### src/rtl/conv_pkg.sv
`default_nettype none
// ============================================================================
//  Module   : conv_pkg
//  Brief    : Shared types and helper functions for the convolution window
//             address generator (state encoding, counter sizing, kernel
//             slice lookup).
//  Revision : 1.0  initial release
// ============================================================================
package conv_pkg;

    // Scan controller states
    typedef enum logic [1:0] {
        IDLE = 2'd0,
        RUN  = 2'd1,
        DONE = 2'd2
    } state_t;

    // Number of bits needed to encode 'value' distinct codes
    function automatic int clog2(input int value);
        int result;
        result = 0;
        for (int i = 0; i < 31; i++) begin
            if ((1 << i) < value) begin
                result = i + 1;
            end
        end
        return result;
    endfunction

    // Width of a counter that must reach max_value; never narrower than 1 bit
    function automatic int cnt_width(input int max_value);
        int w;
        w = clog2(max_value + 1);
        return (w < 1) ? 1 : w;
    endfunction

    // LSB position of tap 'tap_idx' in the flat kernel; tap 0 sits in the MSBs
    function automatic int tap_lsb(input int tap_idx, input int k, input int wgt_w);
        return (k * k - 1 - tap_idx) * wgt_w;
    endfunction

endpackage
`default_nettype wire

### src/rtl/conv_tap_counter.sv
`default_nettype none
// ============================================================================
//  Module   : conv_tap_counter
//  Brief    : Wrap counter for one scan dimension. Advances on inc, returns to
//             zero after reaching 'wrap' and raises carry on that step so the
//             next dimension can chain off it. The next value is exported so
//             the owner can register outputs derived from it in the same edge.
//  Revision : 1.0  initial release
// ============================================================================
module conv_tap_counter
    import conv_pkg::*;
#(
    parameter int W = 2
) (
    input  logic         clk,
    input  logic         reset,
    input  logic         clear,
    input  logic         inc,
    input  logic [W-1:0] wrap,
    output logic [W-1:0] count_next,
    output logic         carry
);

    logic [W-1:0] count;
    logic         at_wrap;

    // Next-count and carry-out; clear has priority over inc
    always_comb begin
        at_wrap    = (count == wrap);
        carry      = inc && at_wrap;
        count_next = count;
        if (clear) begin
            count_next = '0;
        end else if (inc) begin
            count_next = at_wrap ? '0 : count + 1'b1;
        end
    end

    // Count register
    always_ff @(posedge clk or posedge reset) begin
        if (reset) begin
            count <= '0;
        end else begin
            count <= count_next;
        end
    end

endmodule
`default_nettype wire

### src/rtl/conv_window_addr_gen.sv
`default_nettype none
// ============================================================================
//  Module   : conv_window_addr_gen
//  Brief    : Raster-scans a row-major image and emits K*K pixel RAM read
//             addresses per output window, one tap per cycle, each paired
//             with its kernel weight, under ready/valid flow control.
//             Optional macro CONV_PAD_EN: zero-padded "same" scan in which
//             out-of-image taps are flagged by tap_pad with the RAM read
//             suppressed.
//  Revision : 1.0  initial release
// ============================================================================
module conv_window_addr_gen
    import conv_pkg::*;
#(
    parameter int IMG_W  = 16,
    parameter int IMG_H  = 16,
    parameter int K      = 3,
    parameter int WGT_W  = 8,
    parameter int ADDR_W = 8
) (
    input  logic                 clk,
    input  logic                 reset,
    input  logic                 start,
    input  logic [K*K*WGT_W-1:0] kernel,
    input  logic                 tap_ready,
    output logic                 enable_ram,
    output logic [ADDR_W-1:0]    address_ram,
    output logic [WGT_W-1:0]     weight,
    output logic                 tap_valid,
    output logic                 tap_first,
    output logic                 tap_last,
    output logic                 tap_pad,
    output logic                 busy,
    output logic                 done
);

`ifdef CONV_PAD_EN
    // Window centres visit every pixel
    localparam int COL_MAX = IMG_W - 1;
    localparam int ROW_MAX = IMG_H - 1;
`else
    // Window origins stay fully inside the image
    localparam int COL_MAX = IMG_W - K;
    localparam int ROW_MAX = IMG_H - K;
`endif

    localparam int KW = cnt_width(K - 1);
    localparam int CW = cnt_width(COL_MAX);
    localparam int RW = cnt_width(ROW_MAX);

    localparam logic [KW-1:0] K_WRAP   = KW'(K - 1);
    localparam logic [CW-1:0] COL_WRAP = CW'(COL_MAX);
    localparam logic [RW-1:0] ROW_WRAP = RW'(ROW_MAX);

    state_t                 state;
    state_t                 state_next;
    logic [K*K*WGT_W-1:0]   kernel_q;
    logic [K*K*WGT_W-1:0]   kernel_src;
    logic                   accept;
    logic                   clear;
    logic                   load;
    logic                   present;

    logic [KW-1:0]          kx_next;
    logic [KW-1:0]          ky_next;
    logic [CW-1:0]          col_next;
    logic [RW-1:0]          row_next;
    logic                   kx_carry;
    logic                   ky_carry;
    logic                   col_carry;
    logic                   row_carry;

    logic [ADDR_W-1:0]      geo_addr;
    logic [WGT_W-1:0]       geo_wgt;
    logic                   geo_first;
    logic                   geo_last;
    logic                   geo_pad;

    logic                   valid_d;
    logic                   en_d;
    logic [ADDR_W-1:0]      addr_d;
    logic [WGT_W-1:0]       wgt_d;
    logic                   first_d;
    logic                   last_d;
    logic                   busy_d;
    logic                   done_d;

    assign accept = (state == RUN) && tap_valid && tap_ready;

    // The first tap is computed in the start cycle, before kernel_q is loaded
    assign kernel_src = (state == IDLE) ? kernel : kernel_q;

    // Scan position chain: kx -> ky -> out_col -> out_row
    conv_tap_counter #(.W(KW)) u_kx (
        .clk(clk), .reset(reset), .clear(clear), .inc(accept),
        .wrap(K_WRAP), .count_next(kx_next), .carry(kx_carry)
    );
    conv_tap_counter #(.W(KW)) u_ky (
        .clk(clk), .reset(reset), .clear(clear), .inc(kx_carry),
        .wrap(K_WRAP), .count_next(ky_next), .carry(ky_carry)
    );
    conv_tap_counter #(.W(CW)) u_col (
        .clk(clk), .reset(reset), .clear(clear), .inc(ky_carry),
        .wrap(COL_WRAP), .count_next(col_next), .carry(col_carry)
    );
    conv_tap_counter #(.W(RW)) u_row (
        .clk(clk), .reset(reset), .clear(clear), .inc(col_carry),
        .wrap(ROW_WRAP), .count_next(row_next), .carry(row_carry)
    );

    // Tap geometry for the position the counters move to on this edge
    always_comb begin
        int pos_y;
        int pos_x;
        int lin;
        int idx;
        pos_y = int'(row_next) + int'(ky_next);
        pos_x = int'(col_next) + int'(kx_next);
`ifdef CONV_PAD_EN
        pos_y   = pos_y - K / 2;
        pos_x   = pos_x - K / 2;
        geo_pad = (pos_y < 0) || (pos_y >= IMG_H) || (pos_x < 0) || (pos_x >= IMG_W);
`else
        geo_pad = 1'b0;
`endif
        lin       = geo_pad ? 0 : pos_y * IMG_W + pos_x;
        geo_addr  = lin[ADDR_W-1:0];
        idx       = int'(ky_next) * K + int'(kx_next);
        geo_wgt   = kernel_src[tap_lsb(idx, K, WGT_W) +: WGT_W];
        geo_first = (kx_next == '0) && (ky_next == '0);
        geo_last  = (kx_next == K_WRAP) && (ky_next == K_WRAP);
    end

    // Next state and next registered output values
    always_comb begin
        state_next = state;
        clear      = 1'b0;
        load       = 1'b0;
        present    = 1'b0;
        done_d     = 1'b0;
        case (state)
            IDLE: begin
                if (start) begin
                    clear      = 1'b1;
                    load       = 1'b1;
                    present    = 1'b1;
                    state_next = RUN;
                end
            end
            RUN: begin
                if (accept && row_carry) begin
                    done_d     = 1'b1;
                    state_next = DONE;
                end else begin
                    present = 1'b1;
                end
            end
            DONE: begin
                state_next = IDLE;
            end
            default: begin
                state_next = IDLE;
            end
        endcase

        valid_d = present;
        busy_d  = present;
        en_d    = present && !geo_pad;
        addr_d  = present ? geo_addr : '0;
        wgt_d   = present ? geo_wgt : '0;
        first_d = present && geo_first;
        last_d  = present && geo_last;
    end

    // State, latched kernel and registered tap outputs
    always_ff @(posedge clk or posedge reset) begin
        if (reset) begin
            state       <= IDLE;
            kernel_q    <= '0;
            tap_valid   <= 1'b0;
            enable_ram  <= 1'b0;
            address_ram <= '0;
            weight      <= '0;
            tap_first   <= 1'b0;
            tap_last    <= 1'b0;
            busy        <= 1'b0;
            done        <= 1'b0;
        end else begin
            state       <= state_next;
            if (load) begin
                kernel_q <= kernel;
            end
            tap_valid   <= valid_d;
            enable_ram  <= en_d;
            address_ram <= addr_d;
            weight      <= wgt_d;
            tap_first   <= first_d;
            tap_last    <= last_d;
            busy        <= busy_d;
            done        <= done_d;
        end
    end

`ifdef CONV_PAD_EN
    // Pad flag travels with the other tap outputs
    always_ff @(posedge clk or posedge reset) begin
        if (reset) begin
            tap_pad <= 1'b0;
        end else begin
            tap_pad <= present && geo_pad;
        end
    end
`else
    assign tap_pad = 1'b0;
`endif

endmodule
`default_nettype wire
### config.mk
export PLATFORM = asap7
export DESIGN_NAME = conv_window_addr_gen
export DESIGN_NICKNAME = d
export VERILOG_FILES = /design/src/rtl/conv_pkg.sv /design/src/rtl/conv_tap_counter.sv /design/src/rtl/conv_window_addr_gen.sv
export SDC_FILE = /design/constraint.sdc
export NUM_CORES = 1
export LEC_CHECK = 0
export ABC_AREA = 1
export ABC_CLOCK_PERIOD_IN_PS = 1050
export BUFFER_PORTS_ARGS = -buffer_cell BUFx2_ASAP7_75t_R
export CAP_MARGIN = 15
export CORE_AREA = 0.5 0.5 14.4 16
export CORNER = BC
export DETAILED_ROUTE_END_ITERATION = 7
export DIE_AREA = 0 0 14.9 16.5
export GPL_ROUTABILITY_DRIVEN = 0
export PLACE_DENSITY_LB_ADDON = 0.08
export SLEW_MARGIN = 20
export SYNTH_ARGS = -nofsm -noshare
export SYNTH_HDL_FRONTEND = slang
export SYNTH_SLANG_ARGS = --single-unit
### constraint.sdc
# times in ps, capacitances in fF
create_clock -name clk -period 1050 [get_ports clk]
set_clock_uncertainty 15 [all_clocks]
set_input_delay 105 -clock clk [delete_from_list [all_inputs] [get_ports clk]]
set_output_delay 105 -clock clk [all_outputs]
set_load 0.5 [all_outputs]
==> results, run 1 <==
- The flow ran to the end, and the final reports show no timing, DRC or antenna violations.
- The worst setup path is launched from a flop.
- The type of the worst setup path is flop to flop.
- The power per unit of standard cell area is 5180 mW/mm².
- The kind of cell with the highest combined delay along the critical path is simple AND/OR/NAND/NOR gates.
- The beginning of the worst hold path is kernel_q[54].
- The sequential share of power is 27.5%.
- Summed over all layers, the routed wires come to 1.98 mm.
- Counting the buffers created by CTS gives 9.
- The half-perimeter wire length of the detailed placement result is 1.45 mm.
- The number of DRC markers in iteration 0 is 165.
- The count of hold-fix buffers inserted at cts is 0.
- After floorplanning, the core was divided into 57 placement rows.
- The initial utilization of the core area, before any placement, comes to 49.0%.
- The H-tree depth reported by CTS is 3.
- Once placement finished, the instance area stood at 116 µm².
- At the pin with the least slew margin, the transition time is 218 ps.
- After clock tree synthesis, the repair step resized 0 gates.
- The final total negative setup slack is 0 ps.
- The proportion of netlist area held by the largest area contributor is 38.6%.
- The final standard cell area without fillers is 118 µm².
- In the routed layout, each cell is associated on average with a via count of 6.57.
- The non-filler instance count after layout is 1093.
- Data on the critical path arrives at its endpoint at 484 ps.
- The clock reaches the later pin of the worst-skew pair after 52 ps.
- CTS placed an instance of BUFx4_ASAP7_75t_R at the clock tree root.
- After synthesis, the share of flip-flops with an asynchronous set or reset is 100%.
- The worst ir drop on vdd is 1740 µV.
- Setup slack on the worst reg-to-reg path comes out at 588 ps.
- The simple-gate portion of the synthesized area is 28.9%.
- Setup repair after global routing left no endpoint under its margin.
- Ranked by total cell area, the synthesized netlist is headed by DFFASRHQNx1_ASAP7_75t_R 39%, NOR2x1_ASAP7_75t_R 17%, AO21x1_ASAP7_75t_R 11%.
- The share of the core filled with cells in the final layout is 55.4%.
- The die extent in y is 16.5 µm.
- The width of the chip is 14.9 µm.
- The max-cap violation count is 0.
- The total number of yosys warnings is 1.
- The post-CTS setup repair buffer count is 0.
- Summing the areas of all fa, ha and maj instances in the mapped netlist gives 0.392% of the synthesized area.
- In this run the critical register-to-register path is captured at weight[0].
- The total congestion overflow after global routing is 0.
- In the post-synthesis netlist, the cell with the most instances is NOR2x1_ASAP7_75t_R.
- Among all flip-flop cells after synthesis, the most frequent one is DFFASRHQNx1_ASAP7_75t_R.
- For this run, design rule violations remaining after detail routing come to 0.
- The mean instance size in the synthesized netlist is 0.129 µm².
- Counting flops and latches in the post-synthesis netlist gives 106.
- The largest fanout on the critical path is 96.
- The cell count after placement is 1077.
- The worst pin sits at a relative slew slack of 31.9%.
- The cell area that synthesis handed to floorplanning was 104 µm².
- The number of buffers on the longest clock path is 2.
- The die covers 246 µm².
- The area growth from synthesis to layout is 13.1%.
- The share of the synthesized netlist area taken by xor and xnor gates is 0.923%.
- The largest single stage delay on the critical path is 74 ps.
- The path class of the tightest hold or removal check is flop to flop.
- The register clock-pin slew on the reported worst setup and hold paths is 23 ps.
- Per report_power, the clock group accounts for 16.2% of the total.
- The capture endpoint of the worst hold path is kernel_q[54].
- The total internal power is 322 µW.
- The maximum clock rate is 2160 MHz.
- The first global-routing pass estimated 3.21 mm of wire.
- The count of TritonRoute iterations in the first routing pass is 3.
- Synthesis instantiated 28 different standard cells from the library.
- The number of hold violations in the final report came to 0.
- The largest family of logic cells by synthesized area is simple AND/OR/NAND/NOR gates.
- The count of buffers added on input and output ports is 97.
- The number of cells on the worst hold path is 2.
- Counting instances in the post-synthesis netlist gives the leading cell types as 198 x NOR2x1_ASAP7_75t_R, 130 x AO21x1_ASAP7_75t_R, 106 x DFFASRHQNx1_ASAP7_75t_R.
- Summing the sequential cell areas from Yosys gives 38.6% of the chip area.
- In this run the count of I/O pins placed on the die edge is 99.
- The net switching power is 289 µW.
- For the worst setup path, the data required time is 1072 ps.
- The power share of the combinational group is 56.3%.
- The critical path goes through AND3x4 > INVx2 > OAI21x1 > OAI21x1 > NAND2x1 > NAND2x1 > NAND2x1 > NOR2x1 > NOR2x1 > OAI21x1 > AOI21x1.
- Counting cells, the worst reg-to-reg path comes to 11.
- 0 antenna diodes ended up in the layout.
- The number of buffers and inverters on the critical path is 1.
- The final-report max-slew violation count is 0.
- The final critical path takes up 44.0% of the cycle.
- The TritonCTS clock tree is done.
- In the post-route analysis, the smallest setup slack over all paths is 588 ps.
- The count of nets left with antenna violations after detail routing is 0.
- The category of the worst setup path capture point is a flop.
- The total leakage power is 66.5 nW.
- The library cell contributing the largest single delay on the critical path is AND3x4_ASAP7_75t_R.
- The area fraction in compound gates after synthesis is 25.1%.
- The biggest area contributor in the post-synthesis netlist is DFFASRHQNx1_ASAP7_75t_R.
- The detailed-route wire length per cell is 1.81 µm.
- The total area inside the core boundary comes to 213 µm².
- Synthesis produced 806 cells.
- The total global routing track utilization is 10.2%.
- The number of global-route vias before repair came to 6581.
- Clock tree synthesis found a total of 106 sinks.
- Net switching is 47.3% of the power.
- The share of cells above drive strength 1 is 17.8%.
- In this run the critical register-to-register path is launched from state[1].
- Entering global routing, the biggest net connects 97 pins.
- The total number of nets in the final design is 1052.
- The smallest clock period supported by the final layout is computed as 462 ps.
- The final number of setup-violating endpoints is 0.
- The via count is 7182.
- The pre-CTS setup slack is 538 ps.
## power by group through the flow
stage / Sequential, mW / Combinational (mW) / Clock [mW]
floorplan: 0.171 / 0.308 / 0
global placement: 0.172 / 0.344 / 0
detailed placement: 0.172 / 0.346 / 0
CTS: 0.168 / 0.346 / 0.100
global route: 0.168 / 0.363 / 0.104
finish: 0.168 / 0.344 / 0.0988
## area by class of cell
| cell class | instances | area, µm² |
|---|---|---|
| fillers | 1266 | 94.9 |
| multi-input cells | 594 | 57.8 |
| flip-flops and latches | 106 | 40.2 |
| repair buffers | 100 | 7.33 |
| tie cells | 107 | 4.68 |
| well taps | 114 | 3.32 |
| inverters | 56 | 2.54 |
| clock buffers | 14 | 1.87 |
| clock inverters | 2 | 0.175 |
## state kept, by name, indices dropped and copies added (netlist names)
signal and cells:
kernel_q 72, address_ram 8, weight 8, u_col.count 4, u_row.count 4, state 2, u_kx.count 2, u_ky.count 2
busy 1, done 1, tap_first 1, tap_last 1
## tightest hold or removal path, delay by kind of cell (launching register included)
family / cells / cell delay, ps
flip-flops: 1 / 44
AND/OR/NAND/NOR: 1 / 10
AO/OA/AOI/OAI: 1 / 13
## logic make-up (layout without fill, tap and decap cells)
kind of cell / Yosys count / count (layout)
AND/OR/NAND/NOR: 327 / 327
XOR/XNOR: 6 / 6
other: 2 / 107
flip-flops: 106 / 106
buffers and inverters: 104 / 172
adder cells (fa/ha/maj): 2 / 2
AO/OA/AOI/OAI: 259 / 259
## layer usage
metal | track usage (%) | routed length, µm | up-vias
M3 | 20.6 | 990 | 288
M2 | 24.4 | 832 | 4000
M1 | - | - | 2833
M4 | 2.44 | 113 | 61
M7 | 0 | 0 | -
M5 | 2.26 | 43 | 0
M6 | 0 | 0 | 0
## through the flow
stage                     hold WS, ps  total power [mW]
after CTS                        38.3             0.614
after detailed placement         37.4             0.518
final                            38.1             0.611
after floorplan                  35.9             0.479
after global routing             40.1             0.635
after global placement           37.5             0.517
## worst max path at each step
stage | from | to | slack [ps] | cells after the start
3_5_place_dp | start | weight[4] | 538 | 12
2_1_floorplan | tap_ready | address_ram[6] | 668 | 13
5_1_grt | state[1] | weight[2] | 570 | 11
4_1_cts | state[1] | weight[4] | 588 | 11
3_3_place_gp | start | weight[4] | 544 | 12
6_report | state[1] | weight[0] | 588 | 11
## layout by cell type (no fill, tap or decap), drive strengths merged, types with 2 or more instances in the layout
cell	Yosys	routed
AND2	11	11
AND3	8	8
AND5	2	2
AO21	130	130
AOI21	45	45
BUF	48	114
DFFASRHQN	106	106
FA	2	2
INV	56	58
NAND2	90	90
NAND3	6	6
NOR2	199	199
NOR3	6	6
OA21	24	24
OAI21	59	59
OR2	2	2
OR4	2	2
TIEHI	1	106
XOR2	6	6
Power figures use the tool's default switching activity.
==> run 2: changes to the inputs <==
--- a/config.mk
+++ b/config.mk
@@ -6,7 +6,7 @@
 export NUM_CORES = 1
 export LEC_CHECK = 0
 export ABC_AREA = 1
-export ABC_CLOCK_PERIOD_IN_PS = 1050
+export ABC_CLOCK_PERIOD_IN_PS = 465
 export BUFFER_PORTS_ARGS = -buffer_cell BUFx2_ASAP7_75t_R
 export CAP_MARGIN = 15
 export CORE_AREA = 0.5 0.5 14.4 16
==> constraint.sdc (replaced) <==
# times in ps, capacitances in fF
create_clock -name clk -period 465 [get_ports clk]
set_clock_uncertainty 15 [all_clocks]
set_input_delay 46.5 -clock clk [delete_from_list [all_inputs] [get_ports clk]]
set_output_delay 46.5 -clock clk [all_outputs]
set_load 0.5 [all_outputs]
==> results, run 2 (synthesis results as in run 1) <==
- The final-report max-slew violation count came to 0.
- The worst setup path is launched from a flop.
- The die extent in y is 16.5 µm.
- The routed design has 1.96 mm of wire.
- The number of antenna diodes in the final layout is 0.
- At the pin with the least slew margin, the transition time is 175 ps.
- After clock tree synthesis, the clock-pin slew on the worst setup and hold paths is 26 ps.
- Setup slack closes at 79.7 ps.
- The library cell used as clock root buffer is BUFx4_ASAP7_75t_R.
- The area growth from synthesis to layout is 18.8%.
- The design draws 1.36 mW.
- Counting flops per register, the top entry is kernel_q.
- After global routing the overflow that remains totals 0.
- The detailed-route wire length per cell is 1.67 µm.
- Gates resized during post-CTS repair numbered 0.
- Leaving out fill and tap cells, the most frequent cell in the layout is NOR2x1_ASAP7_75t_R.
- For this design, the sink count on the clock tree is 106.
- Timing would allow up to 2600 MHz.
- The worst setup path is of the flop to flop kind.
- The starting density of the core is 49.0%.
- For this block, the initial DRC count from the detailed router was 159.
- The number of flip-flops in the largest register is 72.
- The count of TritonRoute iterations in the first routing pass is 3.
- Detailed routing inserted a total of 7437 vias.
- The boundary pin count is 99.
- The final cycle utilization of the critical path is 82.9%.
- The number of global-route vias before repair is 6677.
- Counting I/O delays and the setup requirement, the final critical path takes 385 ps.
- The arrival time of the worst setup path is 408 ps.
- The power per unit of standard cell area is 11000 mW/mm².
- In this run the remaining antenna-violating nets after routing total 0.
- The floorplan has 57 rows.
- Setup violations remaining at the end of the flow were counted as 0.
- Setup repair after global routing left no endpoint under its margin.
- The die covers 246 µm².
- The run finished with clean final reports.
- The first global-routing pass estimated 3.24 mm of wire.
- The number of buffers on the longest clock path is 2.
- The category of the worst setup path capture point is a flop.
- In this run the worst hold path is classified as input port to flop.
- TritonCTS built the clock tree.
- For this run, the total global-route usage over all layers was measured as 10.2%.
- The max-cap violation count is 0.
- The share of cells above drive strength 1 is 24.0%.
- The worst ir drop on vdd is 3450 µV.
- Leaving out fill and tap cells, the most frequent cells in the layout are 198 x NOR2x1_ASAP7_75t_R, 171 x BUFx2_ASAP7_75t_R, 130 x AO21x1_ASAP7_75t_R.
- The routed via count divided by cell count is 6.34.
- The number of hold violations in the final report is 0.
- Once detailed placement completed, the half-perimeter wirelength came to 1.42 mm.
- The total of buffers placed on input and output ports is 97.
- The total number of nets in the final design is 1132.
- The worst relative slew slack is 45.4%.
- The pre-CTS setup slack is 83.4 ps.
- The analysis attributes to cell leakage a power of 70.6 nW.
- STA puts the critical path data required time at 487 ps.
- After routing, the total negative slack on setup checks comes to 0 ps.
- The number of remaining DRC errors is 0.
- Of all nets on the critical path, the largest fanout is 33.
- In the final layout, the registers with the most flip-flops are kernel_q x72, address_ram x8, weight x8.
- The core footprint is 213 µm².
- The CTS buffer count is 9.
- The die is 14.9 µm wide.
- Entering global routing, the biggest net connects 109 pins.
- The H-tree generated during clock tree synthesis spans 3 levels.
- At the later pin of the worst-skew pair, clock insertion delay measures 53 ps.
## run 2: report_power, final
part / leakage, nW / switching [mW] / internal (mW)
Clock: 1.22 / 0.122 / 0.0667
Combinational: 56.1 / 0.513 / 0.285
Sequential: 13.3 / 0.0255 / 0.351
## run 2: layout make-up
cell class | count | area (µm²)
Clock inverter | 5 | 0.452
Tap cell | 114 | 3.32
Clock buffer | 11 | 1.17
Inverter | 56 | 2.54
Multi-Input combinational cell | 594 | 57.8
Timing Repair Buffer | 180 | 13.7
Fill cell | 1202 | 88.9
Tie cell | 107 | 4.68
Sequential cell | 106 | 40.2
## run 2: worst max-delay path: stages, from the launching register on
cell and delay (ps):
DFFASRHQNx1_ASAP7_75t_R 56, INVx1_ASAP7_75t_R 17, NAND2x2_ASAP7_75t_R 15, NOR2x2_ASAP7_75t_R 22
NAND2x1_ASAP7_75t_R 11, AOI21x1_ASAP7_75t_R 26, OAI21x1_ASAP7_75t_R 41, NAND2x2_ASAP7_75t_R 76
NAND2x1_ASAP7_75t_R 17, OAI21x1_ASAP7_75t_R 11, NOR2x1_ASAP7_75t_R 13, NOR2x1_ASAP7_75t_R 14
NOR2x1_ASAP7_75t_R 11, AOI21x1_ASAP7_75t_R 10
## run 2: per-layer routing
layer | global-route usage (%) | wire length [µm] | vias up
M7 | 0 | 0 | -
M6 | 0 | 0 | 0
M5 | 1.94 | 37 | 0
M3 | 21.0 | 1020 | 291
M1 | - | - | 2992
M2 | 24.6 | 808 | 4088
M4 | 2.00 | 95 | 66
## run 2: final timing paths
path,start,cells after the start,slack (ps),end
hold reg to reg,kernel_q[5],2,38,kernel_q[5]
setup reg to reg,state[0],13,80,weight[2]
max in group asynchronous,reset,3,311,kernel_q[47]
setup / recovery,state[0],13,80,weight[2]
min in group asynchronous,reset,2,10,kernel_q[67]
hold / removal,kernel[35],3,2,kernel_q[35]
## run 2: through the flow
step / std cells / hold slack [ps] / instance area, µm² / util [%]
CTS: 1171 / 1.15 / 123 / 58.0
finish: 1173 / 2.44 / 124 / 58.2
global placement: 1083 / 37.4 / 117 / 54.8
global route: 1173 / 0.0582 / 124 / 58.2
floorplan: 911 / 34.4 / 109 / -
detailed placement: 1083 / 37.8 / 117 / 54.8
## run 2: timing repair
action | in CTS | in global routing
endpoints found under the hold margin | 72 | 1
setup buffers | 0 | 0
hold buffers | 72 | 1
==> run 3: changes to the inputs <==
--- a/config.mk
+++ b/config.mk
@@ -6,7 +6,7 @@
 export NUM_CORES = 1
 export LEC_CHECK = 0
 export ABC_AREA = 1
-export ABC_CLOCK_PERIOD_IN_PS = 465
+export ABC_CLOCK_PERIOD_IN_PS = 380
 export BUFFER_PORTS_ARGS = -buffer_cell BUFx2_ASAP7_75t_R
 export CAP_MARGIN = 15
 export CORE_AREA = 0.5 0.5 14.4 16
==> constraint.sdc (replaced) <==
# times in ps, capacitances in fF
create_clock -name clk -period 380 [get_ports clk]
set_clock_uncertainty 15 [all_clocks]
set_input_delay 38 -clock clk [delete_from_list [all_inputs] [get_ports clk]]
set_output_delay 38 -clock clk [all_outputs]
set_load 0.5 [all_outputs]
==> results, run 3 (synthesis results as in run 1) <==
- The run finished with clean final reports.
- Of all nets on the critical path, the largest fanout is 6.
- The die covers 246 µm².
- Setup total negative slack on the finished layout was measured at 0 ps.
- The via count is 7691.
- The routed wire length is 2.01 mm.
- The startpoint type of the worst setup path is a flop.
- The routing usage on M3 is 22.0%.
- Across all register-to-register paths, the minimum setup slack is 23 ps.
- The destination of the worst register-to-register timing path is address_ram[6].
- Leaving out fill and tap cells, the most frequent cell in the layout is BUFx2_ASAP7_75t_R.
- The number of hold violations in the final report was 0.
- Setup violations remaining at the end of the flow were counted as 0.
- For this run, the total global-route usage over all layers was measured as 10.5%.
- The total of buffers placed on input and output ports is 97.
- The type of the most critical hold path is input port to asynchronous set/reset pin.
- After detailed placement, the design holds a cell count of 1096.
- The first detailed-routing pass ran for 4 iterations.
- Pin placement for this block handled 99 I/O pins.
- The startpoint identified for the worst register-to-register timing path is u_kx.count[1].
- In this run the number of H-tree levels came out at 3.
- The finished layout holds 1258 standard cells, fillers aside.
- The count of nets left with antenna violations after detail routing is 0.
- Dividing the detail-routed via count by the number of cells gives 6.11.
- The area growth from synthesis to layout is 25.2%.
- VDD sags by at most 4210 µV.
- More flip-flops sit in one register than any other, and that register is kernel_q.
- The number of global-route vias before repair was 7302.
- In the layout the commonest cells are 242 x BUFx2_ASAP7_75t_R, 198 x NOR2x1_ASAP7_75t_R, 130 x AO21x1_ASAP7_75t_R.
- The first global-routing pass estimated 3.35 mm of wire.
- Setup repair after global routing left no endpoint under its margin.
- The depth of the worst register-to-register path is 13.
- After legalization and detailed placement, the total HPWL measured 1.44 mm.
- The post-route netlist has 29.6% of its cells at a drive strength greater than 1.
- The share of the core filled with cells in the final layout is 61.3%.
- The number of clock sinks is 106.
- From left edge to right edge, the die measures 14.9 µm.
- The final-report max-slew violation count was 0.
- The global routing's busiest layer is M2.
- In this run the post-CTS setup repair buffer count came out at 0.
- The total overflow left after global routing is 0.
- Overall power consumption after layout is estimated at 1.72 mW.
- Setup slack closes at 22.7 ps.
- The detailed router finished its first iteration with 167 violations.
- Clock-pin slew was measured on the worst setup and hold paths at 23 ps.
- For this design the ratio of total power to cell area is 13200 mW/mm².
- The tool flagged a number of max-cap violations equal to 0.
- The tightest hold path in the finished design has a slack of 2.35 ps.
- Static timing analysis puts the maximum clock frequency at 2800 MHz.
- The critical path data required time is 403 ps.
- For this design the static power due to leakage is 75.2 nW.
- The total number of nets in the final design is 1217.
- The largest registers in the layout are kernel_q x72, address_ram x8, weight x8.
- The cell area after placement is 118 µm².
- Clock latency on the worst-skew pair, taken at its later pin, is 52 ps.
- The transition time at the pin with the least slew margin is 149 ps.
- After detailed routing, the average wire length per cell comes to 1.60 µm.
- The CTS buffer count is 9.
- The smallest clock period supported by the final layout is computed as 357 ps.
- The number of antenna cells inserted is 0.
- The number of remaining DRC errors is 0.
- The starting density of the core is 49.0%.
- STA puts the critical path data arrival time at 380 ps.
- The floorplan has 57 rows.
- Before CTS, the worst setup slack after placement is 26.0 ps.
- The largest net degree at the start of global routing is 106.
- The M2 routing resource usage after global routing is 24.9%.
- Measured along the y axis, the die boundary spans 16.5 µm.
- TritonCTS built the clock tree.
- Headroom to the max-slew limit came out at 53.4%.
- The library cell used as clock root buffer is BUFx4_ASAP7_75t_R.
- After routing the design area is 131 µm².
- The worst setup path is of the flop to flop kind.
- In the finished design, the share of the clock period the worst path needs comes to 94.0%.
- The fraction of M4 tracks used by global routing is 2.06%.
- The number of cells upsized or downsized after cts is 0.
- The number of flip-flops in the largest register is 72.
- No sink is reached through more buffers than the 2 on the longest clock path.
- The core footprint is 213 µm².
- The category of the worst setup path capture point is a flop.
[run 3: cell types whose count changed in the layout (fill, tap and decap cells not counted)]
cell	delta
BUFx2_ASAP7_75t_R	+71
INVx4_ASAP7_75t_R	-2
INVx5_ASAP7_75t_R	+1
BUFx8_ASAP7_75t_R	+1
BUFx3_ASAP7_75t_R	+13
BUFx12_ASAP7_75t_R	+1
[run 3: worst max-delay path by stage]
stage,start,end,slack (ps),depth (start not counted)
global route,u_kx.count[1],address_ram[6],6,13
detailed placement,u_kx.count[1],address_ram[7],26,16
finish,u_kx.count[1],address_ram[6],23,13
global placement,u_kx.count[1],address_ram[6],31,13
floorplan,u_kx.count[1],address_ram[6],29,14
CTS,u_kx.count[1],address_ram[7],22,16
[run 3: where the power goes]
group	internal [mW]	total, mW	switching (mW)
logic	0.368	1.01	0.640
clock network	0.106	0.253	0.147
registers	0.429	0.461	0.0316
total	0.904	1.72	0.818
[run 3: final cells by class]
cell class / instances / area [µm²]
clock inverters: 4 / 0.379
fillers: 1237 / 82.2
well taps: 114 / 3.32
repair buffers: 265 / 20.1
clock buffers: 12 / 1.50
flip-flops and latches: 106 / 40.2
inverters: 56 / 2.54
multi-input cells: 594 / 57.8
tie cells: 107 / 4.68
[run 3: what timing repair did]
item	in CTS	in global routing
hold buffers	145	0
hold endpoints to repair	109	0
setup endpoints to repair	0	0
[run 3: critical path: stages (launching register included)]
cell	delay (ps)
DFFASRHQNx1_ASAP7_75t_R	54
INVx1_ASAP7_75t_R	17
NAND2x2_ASAP7_75t_R	21
NOR3x1_ASAP7_75t_R	26
NAND2x1_ASAP7_75t_R	17
NOR2x1_ASAP7_75t_R	22
AND4x1_ASAP7_75t_R	17
AO21x1_ASAP7_75t_R	15
AND2x2_ASAP7_75t_R	18
FAx1_ASAP7_75t_R	61
INVx1_ASAP7_75t_R	20
NAND3x1_ASAP7_75t_R	13
AO21x1_ASAP7_75t_R	20
NOR2x1_ASAP7_75t_R	7
[run 3: routing by layer]
layer | wire length [µm] | vias up
M3 | 1030 | 298
M7 | 0 | -
M5 | 44 | 0
M6 | 0 | 0
M4 | 110 | 69
M1 | - | 3163
M2 | 818 | 4161
